**src/rtl/scanline_fetch.sv**
```systemverilog
// Scanline fetch engine: streams a run of words from the graphics memory port
// into a small line FIFO, throttling requests so the FIFO can never overflow.
module scanline_fetch #(
    parameter int unsigned BITS         = 16,
    parameter int unsigned ADDRESS_BITS = 15,
    parameter int unsigned FIFO_DEPTH   = 16
) (
    input  logic                    CLK,
    input  logic                    RST,
    input  logic                    START,
    input  logic [ADDRESS_BITS-1:0] BASE_ADDR,
    input  logic [8:0]              WORD_COUNT,
    output logic [ADDRESS_BITS-1:0] GFX_ADDRESS,
    output logic                    GFX_REQ,
    output logic                    GFX_WR,
    output logic [BITS-1:0]         GFX_DATA_IN,
    input  logic [BITS-1:0]         MEM_DATA,
    output logic [BITS-1:0]         RD_DATA,
    output logic                    RD_VALID,
    input  logic                    RD_READY,
    output logic                    BUSY,
    output logic                    DONE
);

    localparam int unsigned PTR_W = (FIFO_DEPTH > 1) ? $clog2(FIFO_DEPTH) : 1;
    localparam int unsigned CNT_W = PTR_W + 1;
    localparam int unsigned CMP_W = CNT_W + 1;
    localparam int unsigned WC_W  = 9;

    typedef enum logic [1:0] {IDLE, FETCH, DRAIN, FINISH} state_t;

    state_t                  state_q, state_d;
    logic [ADDRESS_BITS-1:0] addr_q, addr_d;
    logic [WC_W-1:0]         remaining_q, remaining_d;
    logic                    inflight_q;
    logic                    req;
    logic                    has_room;

    logic [BITS-1:0]         fifo_mem [FIFO_DEPTH];
    logic [PTR_W-1:0]        rd_ptr_q, wr_ptr_q;
    logic [CNT_W-1:0]        count_q;
    logic                    push, pop, full;

    // Words already stored plus the one still on the memory bus must fit.
    assign has_room = (CMP_W'(count_q) + CMP_W'(inflight_q)) < CMP_W'(FIFO_DEPTH);

    always_ff @(posedge CLK) begin
        if (RST) begin
            state_q     <= IDLE;
            addr_q      <= '0;
            remaining_q <= '0;
            inflight_q  <= 1'b0;
        end else begin
            state_q     <= state_d;
            addr_q      <= addr_d;
            remaining_q <= remaining_d;
            inflight_q  <= req;
        end
    end

    always_comb begin
        state_d     = state_q;
        addr_d      = addr_q;
        remaining_d = remaining_q;
        req         = 1'b0;
        case (state_q)
            IDLE: begin
                if (START) begin
                    if (WORD_COUNT != '0) begin
                        addr_d      = BASE_ADDR;
                        remaining_d = WORD_COUNT;
                        state_d     = FETCH;
                    end else begin
                        state_d = FINISH;
                    end
                end
            end
            FETCH: begin
                if (remaining_q != '0 && has_room) begin
                    req         = 1'b1;
                    addr_d      = addr_q + ADDRESS_BITS'(1);
                    remaining_d = remaining_q - WC_W'(1);
                    if (remaining_q == WC_W'(1)) state_d = DRAIN;
                end
            end
            // The final word is on the bus now and lands at the end of this cycle.
            DRAIN:   state_d = FINISH;
            FINISH:  state_d = IDLE;
            default: state_d = IDLE;
        endcase
    end

    assign GFX_ADDRESS = addr_q;
    assign GFX_REQ     = req;
    assign GFX_WR      = 1'b0;
    assign GFX_DATA_IN = '0;
    assign BUSY        = (state_q != IDLE);
    assign DONE        = (state_q == FINISH);

    assign push     = inflight_q;
    assign pop      = RD_READY && RD_VALID;
    assign full     = (count_q == CNT_W'(FIFO_DEPTH));
    assign RD_VALID = (count_q != '0);
    assign RD_DATA  = RD_VALID ? fifo_mem[rd_ptr_q] : '0;

    always_ff @(posedge CLK) begin
        if (RST) begin
            rd_ptr_q <= '0;
            wr_ptr_q <= '0;
            count_q  <= '0;
        end else begin
            if (push) begin
                fifo_mem[wr_ptr_q] <= MEM_DATA;
                wr_ptr_q           <= wr_ptr_q + PTR_W'(1);
            end
            if (pop) rd_ptr_q <= rd_ptr_q + PTR_W'(1);
            case ({push, pop})
                2'b10:   count_q <= count_q + CNT_W'(1);
                2'b01:   count_q <= count_q - CNT_W'(1);
                default: count_q <= count_q;
            endcase
        end
    end

    a_no_overflow: assert property (@(posedge CLK) disable iff (RST) !(push && !pop && full));

endmodule

```
**config.mk**
```make
export PLATFORM = asap7
export DESIGN_NAME = scanline_fetch
export DESIGN_NICKNAME = d
export VERILOG_FILES = /design/src/rtl/scanline_fetch.sv
export SDC_FILE = /design/constraint.sdc
export NUM_CORES = 1
export LEC_CHECK = 0
export ABC_AREA = 1
export BUFFER_PORTS_ARGS = -buffer_cell BUFx2_ASAP7_75t_R
export CAP_MARGIN = 0
export CELL_PAD_IN_SITES_DETAIL_PLACEMENT = 0
export CELL_PAD_IN_SITES_GLOBAL_PLACEMENT = 1
export CORE_ASPECT_RATIO = 1.25
export CORE_MARGIN = 1
export CORE_UTILIZATION = 53
export CORNER = BC
export CTS_CLUSTER_SIZE = 10
export DETAILED_ROUTE_END_ITERATION = 8
export HOLD_SLACK_MARGIN = 5.0
export PLACE_DENSITY_LB_ADDON = 0.1
export RECOVER_POWER = 50
export SYNTH_ARGS = -nofsm -noshare
export SYNTH_HDL_FRONTEND = slang
export SYNTH_SLANG_ARGS = --single-unit
```
**constraint.sdc**
```tcl
# times in ps, capacitances in fF
create_clock -name CLK -period 460 [get_ports CLK]
set_input_delay 23 -clock CLK [delete_from_list [all_inputs] [get_ports CLK]]
set_output_delay 23 -clock CLK [all_outputs]
set_load 2 [all_outputs]
```
==> results.sh <==
export IMPL_grt_usage_pct=11.26
export IMPL_cts_buffer_depth=3
export IMPL_gp_congestion=0.5466
export IMPL_io_buffer_count=78
export IMPL_wirelength_um=4465
export IMPL_r2r_start="state_q[0]"
export IMPL_postCtsResizedCells=0
export IMPL_cts_root_buf="BUFx8"
export IMPL_maxSlewViolCount=0
export IMPL_timing_fmax_mhz=2690
export IMPL_critPathMaxFanout=30
export IMPL_firstDrtPassIters=3
export IMPL_start_util_pct=53.78
export IMPL_clkTransAtPathRegs_ps=9
export IMPL_place_hpwl_um=2453
export IMPL_crit_arrival_ps=429
export IMPL_cts_tree="built"
export IMPL_die_x_um=19.68
export IMPL_slew_headroom_pct=18.53
export IMPL_hold_class="in -> reg"
export IMPL_final_cells=1893
export IMPL_ys_top_cells_by_count="432 x AO21x1, 300 x DFFHQNx1, 249 x NAND2x1"
export IMPL_route_detailed_drc=0
export IMPL_status="finished, final reports clean"
export IMPL_finalHoldViolCount=0
export IMPL_post_route_period_util_pct=80.83
export IMPL_setup_violations=0
export IMPL_dp_cells=1749
export IMPL_vdd_drop_max_mv=9.321
export IMPL_ys_seq_area_share_pct=42.25
export IMPL_fin_nets=1775
export IMPL_worst_slew_pin_transition_ps=260.7
export IMPL_worst_setup_path_end_kind="flop"
export IMPL_synth_top_cell_area_share_pct=42.25
export IMPL_yosysWarningCount=1
export IMPL_cts_max_level=2
export IMPL_post_cts_setup_buffer_count=0
export IMPL_reg2reg_to="GFX_ADDRESS[6]"
export IMPL_clock_latency_ps=69
export IMPL_crit_start="state_q[0]"
export IMPL_grt_pass1_vias=13130
export IMPL_cts_hold_buf=105
export IMPL_skew_ps=6.608
export IMPL_die_area_um2=474.2
export IMPL_antenna_cells=0
export IMPL_fin_crit_ps=371.8
export IMPL_r2r_slack_ps=88
export IMPL_r2r_cells=7
export IMPL_yosys_top_cells_area="DFFHQNx1 42%, AO21x1 18%, OA21x2 11%, NAND2x1 11%, BUFx2 5.0%"
export IMPL_first_iter_violations=291
export IMPL_grt_pass1_wl_um=6890
export IMPL_area_growth_pct=9.436
export IMPL_gr_total_overflow=0
export IMPL_critPathLaunchType="flop"
export IMPL_synth_seq_cells=300
export IMPL_cp_endpoint="GFX_ADDRESS[6]"
export IMPL_powerDensity_nw_per_um2=14840
export IMPL_postSynthAreaPerCell_um2=0.1269
export IMPL_yosysMostFrequentCell="AO21x1"
export IMPL_tns_ps=0
export IMPL_die_h_um=24.10
export IMPL_p_leak_nw=150.4
export IMPL_rows=81
export IMPL_synth_cell_types=30
export IMPL_viasPerCell=7.620
export IMPL_async_flop_share_pct=0
export IMPL_maxCapViolCount=0
export IMPL_rsz0062_at_grt="false"
export IMPL_ioPinCount=96
export IMPL_drive_gt1_share_pct=28.37
export IMPL_postSynthCellCount=1632
export IMPL_synth_area_leader_cell="DFFHQNx1"
export IMPL_design_core_area_um2=385.0
export IMPL_wl_per_cell_um=2.359
export IMPL_synth_main_ff_cell="DFFHQNx1"
export IMPL_hold_ws_ps=8.821
export IMPL_critPathKind="reg -> reg"
export IMPL_netlist_area_um2=207.1
export IMPL_clock_sinks=300
export IMPL_cts_buffers_inserted=35
export IMPL_cp_required_ps=517
export IMPL_grt_max_degree=129
export IMPL_via_count=14420
export IMPL_ant_nets=0
-- logic make-up after synthesis --
group | after synthesis | synth area share [%]
AO/OA/AOI/OAI | 735 | 33.74
AND/OR/NAND/NOR | 390 | 16.91
flip-flops | 300 | 42.25
buffers and inverters | 198 | 6.408
XOR/XNOR | 6 | 0.4648
adder cells (fa/ha/maj) | 2 | 0.1972
other | 1 | 0.02113
-- placed cells by master, fill, tap and decap left out, types with 2 or more instances in the layout --
cell,count
FAx1,2
BUFx2,185
AND3x1,22
NOR3x1,7
INVx2,3
AND2x2,19
AOI21x1,57
NOR2x1,83
BUFx8,5
NAND2x2,2
BUFx6f,2
OR5x1,2
XOR2x2,5
INVx8,3
NAND2x1,250
TIELOx1,17
AO21x1,432
OA21x2,227
DFFHQNx2,2
BUFx16f,30
DFFHQNx1,298
INVx1,48
BUFx3,4
OAI21x1,17
-- registers in the layout (all words and copies together), names as in the netlist, named ones only --
signal and count:
remaining_q 9, wr_ptr_q 4, fifo_mem 256, GFX_ADDRESS 15, state_q 2, rd_ptr_q 4
count_q 5, inflight_q 1
-- critical path: stages, from the launching register on --
cell and delay (ps):
DFFHQNx1 46, INVx1 20, AND2x2 53, AOI21x1 25
NAND2x1 87, INVx2 76, AO21x1 34, NOR2x1 7
-- routing by layer --
layer / track usage, % / wire [um] / share of wire, %
M7: 0 / 0 / 0
M6: 0 / 0 / 0
M5: 1.947 / 85 / 1.9
M4: 2.774 / 360 / 8.1
M3: 23.25 / 2172 / 49
M2: 26.78 / 1846 / 41
-- power by group --
part / switching, mW / internal (mW) / total [mW]
registers: 0.0734 / 1.13 / 1.21
logic: 0.559 / 0.537 / 1.10
clock network: 0.409 / 0.651 / 1.06
-- cell type report --
cell class	count	area (um^2)
multi-input cells	1133	106.2
inverters	52	2.347
well taps	162	4.724
repair buffers	190	14.06
clock inverters	3	0.4374
tie cells	17	0.7436
clock buffers	36	10.57
fillers	2052	158.4
flip-flops and latches	300	87.51
-- how the worst min path moves through the flow --
stage                              from         endpoint  slack [ps]  cells past startpoint
after floorplan             MEM_DATA[0]  fifo_mem[11][0]          27                      1
after global placement    BASE_ADDR[13]  GFX_ADDRESS[13]          41                      3
after detailed placement  BASE_ADDR[11]  GFX_ADDRESS[11]          41                      3
after CTS                 WORD_COUNT[7]   remaining_q[7]           6                      6
after global routing       BASE_ADDR[8]   GFX_ADDRESS[8]           7                      7
final                      BASE_ADDR[8]   GFX_ADDRESS[8]           9                      7
-- through the flow --
stage | total power, mW | utilization [%] | worst slack (ps) | instance area [um^2]
after detailed placement | 2.306 | 54.03 | 135.9 | 208.0
after floorplan | 2.111 | - | 213.2 | 207.8
after CTS | 3.376 | 58.87 | 104.0 | 226.7
final | 3.363 | 58.85 | 88.20 | 226.6
after global placement | 2.303 | 54.03 | 142.6 | 208.0
after global routing | 3.462 | 58.85 | 69.90 | 226.6
Power figures use the tool's default switching activity.
